--- config.mk ---
export PLATFORM = asap7
export DESIGN_NAME = sprite_rom_arbiter_flat
export DESIGN_NICKNAME = d
export VERILOG_FILES = /design/src/rtl/sprite_rom_arbiter_if.sv /design/src/rtl/sprite_rom_arbiter.sv /design/src/flat_wrapper.sv
export SDC_FILE = /design/constraint.sdc
export NUM_CORES = 1
export LEC_CHECK = 0
export CORE_MARGIN = 0.75
export CORE_UTILIZATION = 37
export CORNER = WC
export DETAILED_ROUTE_END_ITERATION = 16
export DONT_BUFFER_PORTS = 1
export PLACE_DENSITY_LB_ADDON = 0.25
export SLEW_MARGIN = 15
export SYNTH_ARGS = -nofsm -noshare
export SYNTH_HDL_FRONTEND = slang
export SYNTH_SLANG_ARGS = --single-unit
export TNS_END_PERCENT = 10
--- constraint.sdc ---
# times in ps, capacitances in fF
create_clock -name clock -period 879 [get_ports clock]
set_input_delay 131.85 -clock clock [delete_from_list [all_inputs] [get_ports clock]]
set_output_delay 131.85 -clock clock [all_outputs]
set_load 1 [all_outputs]
--- src/rtl/sprite_rom_arbiter_if.sv ---
// Requester-side bus of the sprite ROM arbiter: read requests in, grants and
// returned pixels out, with every requester's lanes packed side by side.
interface sprite_rom_arbiter_if #(
  parameter int NUM_REQ = 5,
  parameter int ADDR_W  = 14,
  parameter int DATA_W  = 12
);
  logic [NUM_REQ-1:0]             req_valid;
  logic [NUM_REQ-1:0][ADDR_W-1:0] req_addr;
  logic [NUM_REQ-1:0]             req_ready;
  logic [NUM_REQ-1:0]             rsp_valid;
  logic [DATA_W-1:0]              rsp_data;

  modport master (output req_valid, req_addr, input req_ready, rsp_valid, rsp_data);
  modport slave  (input req_valid, req_addr, output req_ready, rsp_valid, rsp_data);
endinterface

--- src/rtl/sprite_rom_arbiter.sv ---
// Round-robin arbiter that shares one sprite ROM between the player blobs and
// the grid layer, routes each returned word back to its issuer, and counts contention.
module sprite_rom_arbiter #(
  parameter int NUM_REQ     = 5,
  parameter int ADDR_W      = 14,
  parameter int DATA_W      = 12,
  parameter int ROM_LATENCY = 2
) (
  input  logic                 clock,
  input  logic                 reset,
  input  logic                 frame_start,
  sprite_rom_arbiter_if.slave  req_bus,
  output logic                 rom_en,
  output logic [ADDR_W-1:0]    rom_addr,
  input  logic [DATA_W-1:0]    rom_data,
  output logic [15:0]          conflict_count
);

  localparam int IDX_W = (NUM_REQ > 1) ? $clog2(NUM_REQ) : 1;
  typedef logic [IDX_W-1:0] idx_t;
  localparam idx_t               LAST_IDX = idx_t'(NUM_REQ - 1);
  localparam logic [NUM_REQ-1:0] REQ_ONE  = NUM_REQ'(1);

  idx_t               last_grant;
  idx_t               grant_idx;
  idx_t               cand;
  logic               grant_valid;
  logic [NUM_REQ-1:0] grant_onehot;
  logic               handshake;

  // Search begins just after the last winner and wraps, so nobody waits
  // more than NUM_REQ-1 grants while it stays valid.
  always_comb begin
    // NOTE: every variable gets a default before the loop; a path that left one
    // unassigned would make synthesis infer a latch.
    grant_valid = 1'b0;
    grant_idx   = '0;
    cand        = '0;
    for (int k = 1; k <= NUM_REQ; k++) begin
      cand = idx_t'((int'(last_grant) + k) % NUM_REQ);
      if (!grant_valid && req_bus.req_valid[cand]) begin
        grant_valid = 1'b1;
        grant_idx   = cand;
      end
    end
  end

  assign grant_onehot      = grant_valid ? (REQ_ONE << grant_idx) : '0;
  assign req_bus.req_ready = reset ? grant_onehot : '0;
  assign handshake         = |req_bus.req_ready;

  // Issue stage: the registered address plus the tag of the requester behind it.
  idx_t issue_tag;

  always_ff @(posedge clock or negedge reset) begin
    if (!reset) begin
      last_grant <= LAST_IDX;
      rom_en     <= 1'b0;
      rom_addr   <= '0;
      issue_tag  <= '0;
    end else begin
      // NOTE: state is updated with non-blocking assignments so every register
      // sees the values from before this edge, independent of statement order.
      if (frame_start) begin
        last_grant <= LAST_IDX;
      end else if (handshake) begin
        last_grant <= grant_idx;
      end
      rom_en    <= handshake;
      issue_tag <= grant_idx;
      if (handshake) begin
        rom_addr <= req_bus.req_addr[grant_idx];
      end
    end
  end

  // Tag pipeline tracks the ROM's own latency; its last stage lines up with rom_data.
  logic [ROM_LATENCY-1:0] tag_valid;
  idx_t                   tag_idx [ROM_LATENCY];
  logic [NUM_REQ-1:0]     rsp_valid_q;
  logic [DATA_W-1:0]      rsp_data_q;

  always_ff @(posedge clock or negedge reset) begin
    if (!reset) begin
      // NOTE: the tag valids must clear so in-flight reads are dropped; the
      // indices are only a few bits and are cleared with them.
      tag_valid   <= '0;
      for (int s = 0; s < ROM_LATENCY; s++) begin
        tag_idx[s] <= '0;
      end
      rsp_valid_q <= '0;
      rsp_data_q  <= '0;
    end else begin
      tag_valid[0] <= rom_en;
      tag_idx[0]   <= issue_tag;
      for (int s = 1; s < ROM_LATENCY; s++) begin
        tag_valid[s] <= tag_valid[s-1];
        tag_idx[s]   <= tag_idx[s-1];
      end
      if (tag_valid[ROM_LATENCY-1]) begin
        rsp_valid_q <= REQ_ONE << tag_idx[ROM_LATENCY-1];
        rsp_data_q  <= rom_data;
      end else begin
        rsp_valid_q <= '0;
      end
    end
  end

  assign req_bus.rsp_valid = rsp_valid_q;
  assign req_bus.rsp_data  = rsp_data_q;

  // Contention: cycles with two or more requesters competing, saturating.
  logic [15:0] conflict_cnt;
  logic [15:0] cnt_next;
  logic        multi_req;

  assign multi_req = $countones(req_bus.req_valid) >= 2;
  assign cnt_next  = (multi_req && conflict_cnt != 16'hFFFF) ? conflict_cnt + 16'd1
                                                             : conflict_cnt;

  always_ff @(posedge clock or negedge reset) begin
    if (!reset) begin
      conflict_cnt   <= '0;
      conflict_count <= '0;
    end else if (frame_start) begin
      conflict_count <= cnt_next;
      conflict_cnt   <= '0;
    end else begin
      conflict_cnt   <= cnt_next;
    end
  end

endmodule

--- src/flat_wrapper.sv ---
// flat-port wrapper written by rule: the top's interface ports become plain ports
module sprite_rom_arbiter_flat 
#(
  parameter int NUM_REQ     = 5,
  parameter int ADDR_W      = 14,
  parameter int DATA_W      = 12,
  parameter int ROM_LATENCY = 2
)
  (clock, reset, frame_start, rom_en, rom_addr, rom_data, conflict_count, req_bus_req_valid, req_bus_req_addr, req_bus_req_ready, req_bus_rsp_valid, req_bus_rsp_data);
  sprite_rom_arbiter_if #(.NUM_REQ(NUM_REQ), .ADDR_W(ADDR_W), .DATA_W(DATA_W)) req_bus_i ();
  input  logic clock;
  input  logic reset;
  input  logic frame_start;
  output logic rom_en;
  output logic [ADDR_W-1:0] rom_addr;
  input  logic [DATA_W-1:0] rom_data;
  output logic [15:0] conflict_count;
  input wire logic [$bits(req_bus_i.req_valid)-1:0] req_bus_req_valid;
  input wire logic [$bits(req_bus_i.req_addr)-1:0] req_bus_req_addr;
  output wire logic [$bits(req_bus_i.req_ready)-1:0] req_bus_req_ready;
  output wire logic [$bits(req_bus_i.rsp_valid)-1:0] req_bus_rsp_valid;
  output wire logic [$bits(req_bus_i.rsp_data)-1:0] req_bus_rsp_data;
  assign req_bus_i.req_valid = req_bus_req_valid;
  assign req_bus_i.req_addr = req_bus_req_addr;
  assign req_bus_req_ready = req_bus_i.req_ready;
  assign req_bus_rsp_valid = req_bus_i.rsp_valid;
  assign req_bus_rsp_data = req_bus_i.rsp_data;
  sprite_rom_arbiter #(.NUM_REQ(NUM_REQ), .ADDR_W(ADDR_W), .DATA_W(DATA_W), .ROM_LATENCY(ROM_LATENCY)) u_core (.clock(clock), .reset(reset), .frame_start(frame_start), .req_bus(req_bus_i), .rom_en(rom_en), .rom_addr(rom_addr), .rom_data(rom_data), .conflict_count(conflict_count));
endmodule
==> results of run 1 <==
flip-flops by register name (all words and copies together), names as in the netlist:
| signal | flops |
|---|---|
| u_core.conflict_cnt | 16 |
| u_core.conflict_count | 16 |
| u_core.rom_addr | 14 |
| u_core.req_bus.rsp_data | 12 |
| u_core.tag_idx | 6 |
| u_core.req_bus.rsp_valid | 5 |
| u_core.issue_tag | 3 |
| u_core.last_grant | 3 |
| u_core.tag_valid | 2 |
| u_core.rom_en | 1 |
power breakdown:
group          switching [mW]  internal [mW]  leakage [nW]  total, mW
registers              0.0111         0.0933           174      0.105
clock network          0.0287         0.0271          32.2     0.0559
logic                   0.128          0.106           523      0.235
path summary, 6_finish.rpt:
kind                                      startpoint                          to  slack, ps
worst max-delay path            u_core.last_grant[2]        req_bus_req_ready[3]         33
min in group asynchronous                      reset        u_core.last_grant[2]         27
worst min register to register   u_core.issue_tag[2]           u_core.tag_idx[5]         65
worst max register to register  u_core.last_grant[0]          u_core.rom_addr[8]        134
worst min-delay path                     frame_start    u_core.conflict_count[9]         27
max in group asynchronous                      reset  u_core.req_bus.rsp_data[5]        773
layout make-up:
cell class	count	area [sq um]
fill	988	122
multi-input combinational	343	41.0
sequential	78	29.6
inverter	75	3.41
tie	78	3.41
tap	106	3.09
timing repair buffer	19	1.59
clock buffer	12	1.53
clock inverter	4	0.306
cell families (layout without fill, tap and decap cells):
kind of cell	after synthesis	in the layout	share of synthesized area (%)
and+or+nand+nor	174	174	20.8
xor gates and xnor gates	13	13	2.71
buffers and inverters	113	110	8.93
adders and majority gates	1	1	0.169
DFF	78	78	38.2
AOI/OAI and AO/OA	155	155	29.2
other	1	78	0.0565
placed cells by master, fill, tap and decap left out, drive strengths merged, types with 5 or more instances in the layout:
cell type / netlist / layout
INV: 75 / 79
NAND2: 21 / 21
AO31: 14 / 14
OR4: 5 / 5
AOI22: 15 / 15
DFFASRHQN: 78 / 78
AND2: 33 / 33
AND3: 26 / 26
OA211: 7 / 7
OA21: 38 / 38
OA31: 29 / 29
AND4: 20 / 20
OR3: 13 / 13
TIEHI: 1 / 78
BUF: 38 / 31
XNOR2: 9 / 9
AO21: 24 / 24
OAI21: 7 / 7
OR5: 6 / 6
NOR2: 40 / 40
worst register-to-register path, stage delays in order, from the launching register on:
cell and delay (ps):
DFFASRHQNx1_ASAP7_75t_R 126, BUFx2_ASAP7_75t_R 70, OR4x1_ASAP7_75t_R 63, OA221x2_ASAP7_75t_R 49, NOR2x1_ASAP7_75t_R 46, AND5x1_ASAP7_75t_R 78
AO32x1_ASAP7_75t_R 127, OA31x2_ASAP7_75t_R 85, OA21x2_ASAP7_75t_R 35, OA31x2_ASAP7_75t_R 39
routing by layer:
layer  global-route usage, %  vias up
M5                      3.35        0
M6                         0        0
M2                      16.2     2841
M4                      3.92      103
M3                      14.8      345
M7                         0        -
M1                         -     1920
per-stage QoR:
stage,hold WS [ps],instances,area [sq um]
2_1_floorplan,67.2,612,80.8
3_3_place_gp,67.3,692,81.3
3_5_place_dp,67.7,692,81.3
4_1_cts,0.493,712,83.6
5_1_grt,15.9,715,83.9
6_report,27.1,715,83.9
timing repair:
item	CTS	global route
setup buffers	3	0
endpoints found under the setup margin	3	4
hold buffers	1	3
hold endpoints to repair	5	43
resized for setup	3	3
pin swaps	1	1
==> results.txt, run 1 <==
----------------------------------------------------
[Run status]
  Run status ... completed

[STA]
  Final count of hold timing violations ... 0
  Maximum frequency from static timing analysis ... 1.18 GHz
  Aggregate negative setup slack ... 0 ps
  Slew headroom ... 26.4%
  Clk_skew ... 6.44 ps
  Final period util ... 96.3%
  Finish-stage setup viols ... 0
  Number of max-slew violations in the final report ... 0
  Final Worst Setup Slack ... 32.9 ps
  Worst-Margin Slew ... 236 ps
  Period minus WS final ... 846 ps
  Setup repair after global routing missed its margin ... no

[Routing]
  M2 routed wirelength after detailed routing ... 594 microns
  Total number of vias ... 5209
  M3 routed wirelength ... 771 microns
  Via count normalized by instance count ... 7.29
  Number of iterations in the first detailed-routing pass ... 4
  Drt drc ... 0
  Highest Signal Layer ... M5
  Drt wl/cell ... 2.33 microns
  Post-DRT Antenna Nets ... 0
  First DRT Iteration DRCs ... 134
  Routed M4 length ... 200 microns
  Final Routed Wirelength ... 1.67 mm

[Finish]
  # nets final ... 694
  Fraction of final layout cells sized beyond drive strength 1 ... 30.2%
  Final design utilization ... 40.7%
  Area delta synth->final ... 8.42%
  Final antenna diode count ... 0

[Setup path]
  CP Launch Type ... flip-flop
  Depth of the worst register-to-register path ... 9
  Critical path depth ... 10
  WP data arrival ... 714 ps
  Largest delay contributor family on the critical path ... simple AND/OR/NAND/NOR gates
  Critical path type ... flip-flop to primary output
  Cell-by-cell listing of the critical path ... BUFx5 > XOR2x2 > AND2x2 > OA21x2 > OR3x1 > OR5x1 > AO21x2 > AND3x2 > INVx4 > AND3x1
  Number of buffer and inverter stages on the critical path ... 2
  Slowest stage cell on the critical path ... DFFASRHQNx1_ASAP7_75t_R
  Delay of the slowest cell on the worst path ... 91 ps
  Critical Path Fanout Max ... 21
  Worst setup EP type ... primary output
  Data required time at the worst endpoint ... 747 ps

[Placement]
  Final weighted congestion in routability-driven placement ... 0.566
  Count of port buffers added during placement ... 0
  Post-detail-place hpwl ... 1.25 mm
  Post-place setup slack ... 90.8 ps

[Clocking]
  Inserted Clock Buffers ... 9
  Clock-pin slew of the registers on the worst-case setup and hold paths ... 38 ps
  Clock insertion delay at the later pin of the skew report ... 93 ps
  Bufs on Longest Clock Path ... 2
  Total number of clock tree sinks ... 78
  Cell chosen for the clock root ... BUFx4_ASAP7_75t_R
  Clock tree from TritonCTS ... done
  H-Tree Level Count ... 3

[Yosys]
  Count of distinct cell types in the synthesized netlist ... 45
  Leading cell types by count after synthesis ... DFFASRHQNx1_ASAP7_75t_R, INVx1_ASAP7_75t_R, NOR2x1_ASAP7_75t_R
  Seq cells post-synth ... 78
  Post-Synthesis Mean Instance Area ... 0.145 sq um
  Cell with the most instances after synthesis ... DFFASRHQNx1_ASAP7_75t_R
  Largest cells by area after synthesis ... DFFASRHQNx1_ASAP7_75t_R, OA31x2_ASAP7_75t_R, OA21x2_ASAP7_75t_R, NOR2x1_ASAP7_75t_R, AO31x2_ASAP7_75t_R
  Warning count from the yosys run ... 1
  Cell Area, Synth ... 77.4 sq um
  Post-synthesis cell count ... 535
  Yosys top cell by area ... DFFASRHQNx1_ASAP7_75t_R
  Prevailing post-synth register cell ... DFFASRHQNx1_ASAP7_75t_R
  Area share of the largest cell type after synthesis ... 38.2%
  Share of flip-flops with an asynchronous set or reset after synthesis ... 100%
  Sequential area share after synthesis ... 38.2%

[Global routing]
  Global-route usage over all layers ... 7.75%
  Total grt overflow ... 0
  Global-route wire length before repair ... 2.55 mm
  Pin count of the biggest net entering global routing ... 82
  Via count of the first global-routing pass ... 4736

[Floorplan]
  Die span in x ... 16.0 microns
  Initial cell density of the core ... 37.5%
  Core footprint ... 206 sq um
  Cell Rows ... 53
  Die Span Y ... 16.0 microns
  Top-level port count ... 143
  Die area ... 255 sq um

[Power and ir drop]
  Total Power Consumption ... 395 uW
  PD cells ... 4710 nW/um^2
  Largest vdd supply drop ... 1.44 mV
  LEAKAGE ... 729 nW

[Worst hold path]
  Hold WC Path Type ... input pin to flip-flop
  Hold Crit Depth ... 1

[Job]
  # Max-Cap Violations ... 0

----------------------------------------------------
Note: power is estimated with default switching activity, not from simulation.
==> run 2, diff against run 1 <==
BUFFER_PORTS_ARGS = -buffer_cell BUFx2_ASAP7_75t_R   (was default)
DONT_BUFFER_PORTS = default   (was 1)
==> results.txt, run 2 (synthesis results as in run 1) <==
----------------------------------------------------
[Run status]
  Run status ... completed (unchanged)

[Finish]
  # nets final ... 849 (was 694)
  Largest regs ... u_core.conflict_cnt: 16 flops, u_core.conflict_count: 16 flops, u_core.rom_addr: 14 flops (unchanged)
  Fraction of final layout cells sized beyond drive strength 1 ... 44.2% (was 30.2%)
  Final design utilization ... 46.4% (was 40.7%)
  Final antenna diode count ... 0 (unchanged)
  Area delta synth->final ... 23.6% (was 8.42%)
  Most common cell after layout, fill and taps aside ... BUFx2_ASAP7_75t_R
  Most frequent cells in the layout ... BUFx2_ASAP7_75t_R, DFFASRHQNx1_ASAP7_75t_R, TIEHIx1_ASAP7_75t_R (was DFFASRHQNx1_ASAP7_75t_R, TIEHIx1_ASAP7_75t_R, INVx1_ASAP7_75t_R)
  Cell Count, Final, Fillers Out ... 870 (was 715)

[Job]
  # Max-Cap Violations ... 0 (unchanged)

[STA]
  Finish-stage setup viols ... 0 (unchanged)
  Setup repair after global routing missed its margin ... yes (was no)
  Period minus WS final ... 857 ps (was 846 ps)
  Slew headroom ... 24.4% (was 26.4%)
  Final count of hold timing violations ... 0 (unchanged)
  Final period util ... 97.5% (was 96.3%)
  Clk_skew ... 6.03 ps (was 6.44 ps)
  Number of max-slew violations in the final report ... 0 (unchanged)
  Worst-Margin Slew ... 242 ps (was 236 ps)
  Maximum frequency from static timing analysis ... 1.17 GHz (was 1.18 GHz)

[Setup path]
  Critical register-to-register path startpoint ... u_core.last_grant[1] (was u_core.last_grant[0])
  Critical Path End ... req_bus_req_ready[3] (unchanged)
  Reg-to-Reg End ... u_core.rom_addr[4] (was u_core.rom_addr[8])
  CP Launch Type ... flip-flop (unchanged)
  Critical Path Fanout Max ... 19 (was 21)
  WP data arrival ... 726 ps (was 714 ps)
  Depth of the worst register-to-register path ... 13 (was 9)
  Critical path type ... flip-flop to primary output (unchanged)
  Setup slack, reg-to-reg ... 116 ps (was 134 ps)
  Data required time at the worst endpoint ... 747 ps (about the same)
  Worst setup EP type ... primary output (unchanged)
  Timing startpoint of the critical path ... u_core.last_grant[0] (was u_core.last_grant[2])

[Global routing]
  M4 layer usage reported by global route ... 2.09% (was 3.92%)
  Pin count of the biggest net entering global routing ... 54 (was 82)
  M2 routing resource usage after global routing ... 17.3% (was 16.2%)
  Via count of the first global-routing pass ... 5570 (was 4736)
  Global-route wire length before repair ... 2.69 mm (was 2.55 mm)
  Total grt overflow ... 0 (unchanged)
  Global-route track usage on M3 ... 16.8% (was 14.8%)
  Global-route usage over all layers ... 7.96% (was 7.75%)
  Most utilized layer in the global route result ... M2 (unchanged)

[Clocking]
  Clock tree from TritonCTS ... done (unchanged)
  H-Tree Level Count ... 3 (unchanged)
  Cts-stage hold buffer count ... 0 (was 1)
  Bufs on Longest Clock Path ... 2 (unchanged)
  Clock insertion delay at the later pin of the skew report ... 91 ps (was 93 ps)
  Clock-pin slew of the registers on the worst-case setup and hold paths ... 37 ps (was 38 ps)
  Inserted Clock Buffers ... 9 (unchanged)
  Cell chosen for the clock root ... BUFx4_ASAP7_75t_R (unchanged)
  Total number of clock tree sinks ... 78 (unchanged)

[Power and ir drop]
  Fraction of power spent switching nets ... 41.5% (was 42.4%)
  Sequential group share of total power ... 24.3% (was 26.5%)
  Internal power consumption ... 252 uW (was 227 uW)
  Clock share of power ... 12.6% (was 14.1%)
  LEAKAGE ... 903 nW (was 729 nW)
  PD cells ... 4520 nW/um^2 (was 4710 nW/um^2)
  Share of total power in combinational logic ... 63.1% (was 59.4%)
  Switching power summed over all nets ... 179 uW (was 167 uW)
  Largest vdd supply drop ... 1.71 mV (was 1.44 mV)

[Floorplan]
  Die Span Y ... 16.0 microns (unchanged)
  Top-level port count ... 143 (unchanged)
  Initial cell density of the core ... 37.5% (unchanged)
  Die span in x ... 16.0 microns (unchanged)
  Cell Rows ... 53 (unchanged)
  Die area ... 255 sq um (unchanged)
  Core footprint ... 206 sq um (unchanged)

[Routing]
  First DRT Iteration DRCs ... 153 (was 134)
  Total number of vias ... 5857 (was 5209)
  Drt wl/cell ... 1.96 microns (was 2.33 microns)
  Final Routed Wirelength ... 1.71 mm (was 1.67 mm)
  Post-DRT Antenna Nets ... 0 (unchanged)
  Via count normalized by instance count ... 6.73 (was 7.29)
  Drt drc ... 0 (unchanged)
  Number of iterations in the first detailed-routing pass ... 4 (unchanged)

[Placement]
  Post-detail-place hpwl ... 1.30 mm (was 1.25 mm)
  Count of port buffers added during placement ... 142 (was 0)
  Placed cell count ... 835 (was 692)
  Final weighted congestion in routability-driven placement ... 0.579 (was 0.566)

[Worst hold path]
  Hold Crit Depth ... 1 (unchanged)
  Hold WC Path Type ... flip-flop to flip-flop (was input pin to flip-flop)

----------------------------------------------------
==> run 2: final cells by class <==
class | count | area (sq um)
flip-flops and latches | 78 | 29.6
multi-input cells | 344 | 41.2
well taps | 106 | 3.09
fillers | 1049 | 111
clock inverters | 4 | 0.335
inverters | 75 | 3.44
tie cells | 78 | 3.41
clock buffers | 12 | 1.47
repair buffers | 173 | 13.2
==> run 2: critical path, cell delays in order, from the launching register on <==
cell and delay (ps):
DFFASRHQNx1_ASAP7_75t_R 109, BUFx3_ASAP7_75t_R 47, XOR2x2_ASAP7_75t_R 55, AND2x2_ASAP7_75t_R 36
OA21x2_ASAP7_75t_R 48, OR3x1_ASAP7_75t_R 61, OR5x1_ASAP7_75t_R 82, AO21x2_ASAP7_75t_R 46
AND3x2_ASAP7_75t_R 38, INVx5_ASAP7_75t_R 33, AND3x1_ASAP7_75t_R 44, BUFx2_ASAP7_75t_R 31
==> run 2: per-stage QoR <==
| step | setup TNS [ps] | power [mW] | setup WS (ps) | hold slack [ps] | area (sq um) |
|---|---|---|---|---|---|
| 2_1_floorplan | 0 | 0.327 | 143 | 67.2 | 80.8 |
| 3_3_place_gp | 0 | 0.357 | 72.9 | 67.6 | 91.7 |
| 3_5_place_dp | 0 | 0.360 | 64.9 | 67.9 | 91.7 |
| 4_1_cts | 0 | 0.418 | 5.47 | 61.4 | 94.3 |
| 5_1_grt | -5.08 | 0.450 | -5.08 | 55.5 | 95.7 |
| 6_report | 0 | 0.432 | 21.6 | 62.6 | 95.7 |
==> run 2: layer usage <==
layer | part of all wire, % | vias to the layer above | routed length, microns
M2 | 37 | 3150 | 625
M4 | 8.3 | 91 | 142
M1 | - | 2232 | -
M6 | 0 | 0 | 0
M5 | 4.2 | 0 | 71
M3 | 51 | 384 | 868
M7 | 0 | - | 0
==> run 2: power by group through the flow <==
stage	Combinational, mW	Clock (mW)	Sequential (mW)
after floorplan	0.223	0	0.105
after global placement	0.250	0	0.108
after detailed placement	0.252	0	0.108
after CTS	0.257	0.0559	0.105
after global routing	0.285	0.0585	0.106
final	0.273	0.0545	0.105
==> run 2: how the worst min path moves through the flow <==
stage                        start                    endpoint  slack, ps
2_1_floorplan    u_core.tag_idx[3]           u_core.tag_idx[0]         67
3_3_place_gp   u_core.issue_tag[2]           u_core.tag_idx[5]         68
3_5_place_dp     u_core.tag_idx[4]           u_core.tag_idx[1]         68
4_1_cts                rom_data[1]  u_core.req_bus.rsp_data[1]         61
5_1_grt                rom_data[0]  u_core.req_bus.rsp_data[0]         56
6_report       u_core.tag_valid[0]         u_core.tag_valid[1]         63
==> run 2: repair_timing <==
action / in CTS / in global routing
setup buffers: 7 / 9
endpoints found under the setup margin: 4 / 4
resized for setup: 3 / 9
cloned: 0 / 1
pin swaps: 1 / 4
==> run 3, diff against run 2 <==
CORE_UTILIZATION = 55   (was 37)
==> results.txt, run 3 (synthesis results as in run 1) <==
----------------------------------------------------
[Finish]
  Largest regs ... u_core.conflict_cnt: 16 flops, u_core.conflict_count: 16 flops, u_core.rom_addr: 14 flops (unchanged)
  Cell Count, Final, Fillers Out ... 835 (was 870)
  Most common cell after layout, fill and taps aside ... BUFx2_ASAP7_75t_R (unchanged)
  Most frequent cells in the layout ... BUFx2_ASAP7_75t_R, DFFASRHQNx1_ASAP7_75t_R, TIEHIx1_ASAP7_75t_R (unchanged)
  # nets final ... 834 (was 849)
  Non-Filler Cell Area, Final ... 93.3 sq um (was 95.7 sq um)
  Area delta synth->final ... 20.6% (was 23.6%)
  Final design utilization ... 68.0% (was 46.4%)
  Final antenna diode count ... 0 (unchanged)
  Fraction of final layout cells sized beyond drive strength 1 ... 43.3% (was 44.2%)

[STA]
  Slew headroom ... 25.4% (was 24.4%)
  Number of max-slew violations in the final report ... 0 (unchanged)
  Setup repair after global routing missed its margin ... no (was yes)
  Clk_skew ... 7.35 ps (was 6.03 ps)
  Final period util ... 97.0% (was 97.5%)
  Aggregate negative setup slack ... 0 ps (unchanged)
  Period minus WS final ... 852 ps (was 857 ps)
  Maximum frequency from static timing analysis ... 1.17 GHz (about the same)
  Finish-stage setup viols ... 0 (unchanged)
  Worst-Margin Slew ... 239 ps (was 242 ps)
  Final count of hold timing violations ... 0 (unchanged)

[Placement]
  Post-detail-place hpwl ... 1.23 mm (was 1.30 mm)
  Placed cell count ... 816 (was 835)
  Count of port buffers added during placement ... 142 (unchanged)
  DP Area ... 91.2 sq um (was 91.7 sq um)
  Final weighted congestion in routability-driven placement ... 0.552 (was 0.579)

[Power and ir drop]
  PD cells ... 4380 nW/um^2 (was 4520 nW/um^2)
  LEAKAGE ... 872 nW (was 903 nW)
  Total Power Consumption ... 409 uW (was 432 uW)
  Largest vdd supply drop ... 2.29 mV (was 1.71 mV)

[Routing]
  M3 routed wirelength ... 786 microns (was 868 microns)
  Number of iterations in the first detailed-routing pass ... 4 (unchanged)
  Post-DRT Antenna Nets ... 0 (unchanged)
  Via count normalized by instance count ... 6.97 (was 6.73)
  Total number of vias ... 5819 (was 5857)
  M2 routed wirelength after detailed routing ... 539 microns (was 625 microns)
  Routed M4 length ... 165 microns (was 142 microns)
  Highest Signal Layer ... M5 (unchanged)
  Drt wl/cell ... 1.86 microns (was 1.96 microns)
  First DRT Iteration DRCs ... 130 (was 153)
  Final Routed Wirelength ... 1.55 mm (was 1.71 mm)
  Drt drc ... 0 (unchanged)

[Global routing]
  Pin count of the biggest net entering global routing ... 46 (was 54)
  Global-route wire length before repair ... 2.49 mm (was 2.69 mm)
  Via count of the first global-routing pass ... 5531 (was 5570)
  Global-route usage over all layers ... 10.7% (was 7.96%)
  Total grt overflow ... 0 (unchanged)

[Floorplan]
  Die area ... 179 sq um (was 255 sq um)
  Initial cell density of the core ... 56.4% (was 37.5%)
  Die span in x ... 13.4 microns (was 16.0 microns)
  Top-level port count ... 143 (unchanged)
  Die Span Y ... 13.4 microns (was 16.0 microns)
  Cell Rows ... 43 (was 53)
  Core footprint ... 137 sq um (was 206 sq um)

[Setup path]
  Slowest stage cell on the critical path ... DFFASRHQNx1_ASAP7_75t_R (unchanged)
  WP data arrival ... 721 ps (was 726 ps)
  Critical Path Fanout Max ... 19 (unchanged)
  Delay of the slowest cell on the worst path ... 86 ps (was 109 ps)
  Critical register-to-register path startpoint ... u_core.last_grant[1] (unchanged)
  Reg-to-Reg End ... u_core.rom_addr[12] (was u_core.rom_addr[4])
  Worst setup EP type ... primary output (unchanged)
  Depth of the worst register-to-register path ... 12 (was 13)
  Cell-by-cell listing of the critical path ... BUFx3 > INVx3 > OR4x1 > OA221x2 > NOR2x1 > OA31x2 > AO21x2 > AND3x2 > INVx5 > OR3x1 > INVx1 > BUFx2 (was BUFx3 > XOR2x2 > AND2x2 > OA21x2 > OR3x1 > OR5x1 > AO21x2 > AND3x2 > INVx5 > AND3x1 > BUFx2)
  Setup slack, reg-to-reg ... 99 ps (was 116 ps)
  CP Launch Type ... flip-flop (unchanged)
  Critical path type ... flip-flop to primary output (unchanged)
  Data required time at the worst endpoint ... 747 ps (about the same)

[Worst hold path]
  Hold Crit Depth ... 1 (unchanged)
  Hold WC Path Type ... flip-flop to flip-flop (unchanged)
  Min-delay src ... u_core.tag_idx[3] (was u_core.tag_valid[0])
  Hold Crit Endpoint ... u_core.tag_idx[0] (was u_core.tag_valid[1])

[Clocking]
  Clock-pin slew of the registers on the worst-case setup and hold paths ... 36 ps (was 37 ps)
  Total number of clock tree sinks ... 78 (unchanged)
  Bufs on Longest Clock Path ... 2 (unchanged)
  Clock tree from TritonCTS ... done (unchanged)
  Cts-stage hold buffer count ... 0 (unchanged)
  Clock insertion delay at the later pin of the skew report ... 92 ps (was 91 ps)
  Inserted Clock Buffers ... 9 (unchanged)
  H-Tree Level Count ... 3 (unchanged)
  Cell chosen for the clock root ... BUFx4_ASAP7_75t_R (unchanged)

[Run status]
  Run status ... completed (unchanged)

[Job]
  # Max-Cap Violations ... 0 (unchanged)

----------------------------------------------------
[run 3: timing repair]
action / 4_1_cts / 5_1_grt
resized for setup: 3 / 4
endpoints found under the setup margin: 3 / 4
setup buffers: 3 / 0
pin swaps: 1 / 1
[run 3: worst max-delay path, delay by kind of cell, from the launching register on]
family / cells / cell delay (ps)
and+or+nand+nor: 4 / 215
AOI/OAI and AO/OA: 3 / 143
buffers and inverters: 5 / 178
DFF: 1 / 86
[run 3: worst max-delay path by stage]
stage | startpoint | endpoint | slack, ps | cells past startpoint
2_1_floorplan | req_bus_req_valid[0] | req_bus_req_ready[0] | 143 | 12
3_3_place_gp | req_bus_req_valid[1] | req_bus_req_ready[0] | 88 | 12
3_5_place_dp | req_bus_req_valid[1] | req_bus_req_ready[0] | 78 | 12
4_1_cts | u_core.last_grant[2] | req_bus_req_ready[1] | 16 | 11
5_1_grt | u_core.last_grant[1] | req_bus_req_ready[0] | 1 | 12
6_report | u_core.last_grant[1] | req_bus_req_ready[0] | 27 | 12
[run 3: cell type report]
class                   count  area (sq um)
flip-flops and latches     78          29.6
inverters                  75          3.43
repair buffers            159          11.8
multi-input cells         343          41.0
clock buffers              11          1.17
tie cells                  78          3.41
clock inverters             5         0.408
well taps                  86          2.51
fillers                   733          44.0
[run 3: routing by layer]
metal  up-vias  GRT usage (%)
M3         435           22.6
M5           0           3.30
M1        2200              -
M6           0              0
M2        3088           23.5
M4          96           2.86
M7           -              0
[run 3: report_power, final]
part	internal (mW)	total [mW]	leakage [nW]	switching [mW]
clock	0.0204	0.0482	25.5	0.0278
sequential	0.0934	0.105	174	0.0110
combinational	0.122	0.256	673	0.134
total	0.236	0.409	872	0.172
[run 3: per-stage QoR]
| stage | hold slack (ps) | worst slack [ps] |
|---|---|---|
| after floorplan | 67.2 | 143 |
| after global placement | 68.3 | 88.0 |
| after detailed placement | 67.8 | 78.4 |
| final | 62.7 | 26.6 |
| after CTS | 62.6 | 15.6 |
| after global routing | 58.5 | 1.37 |
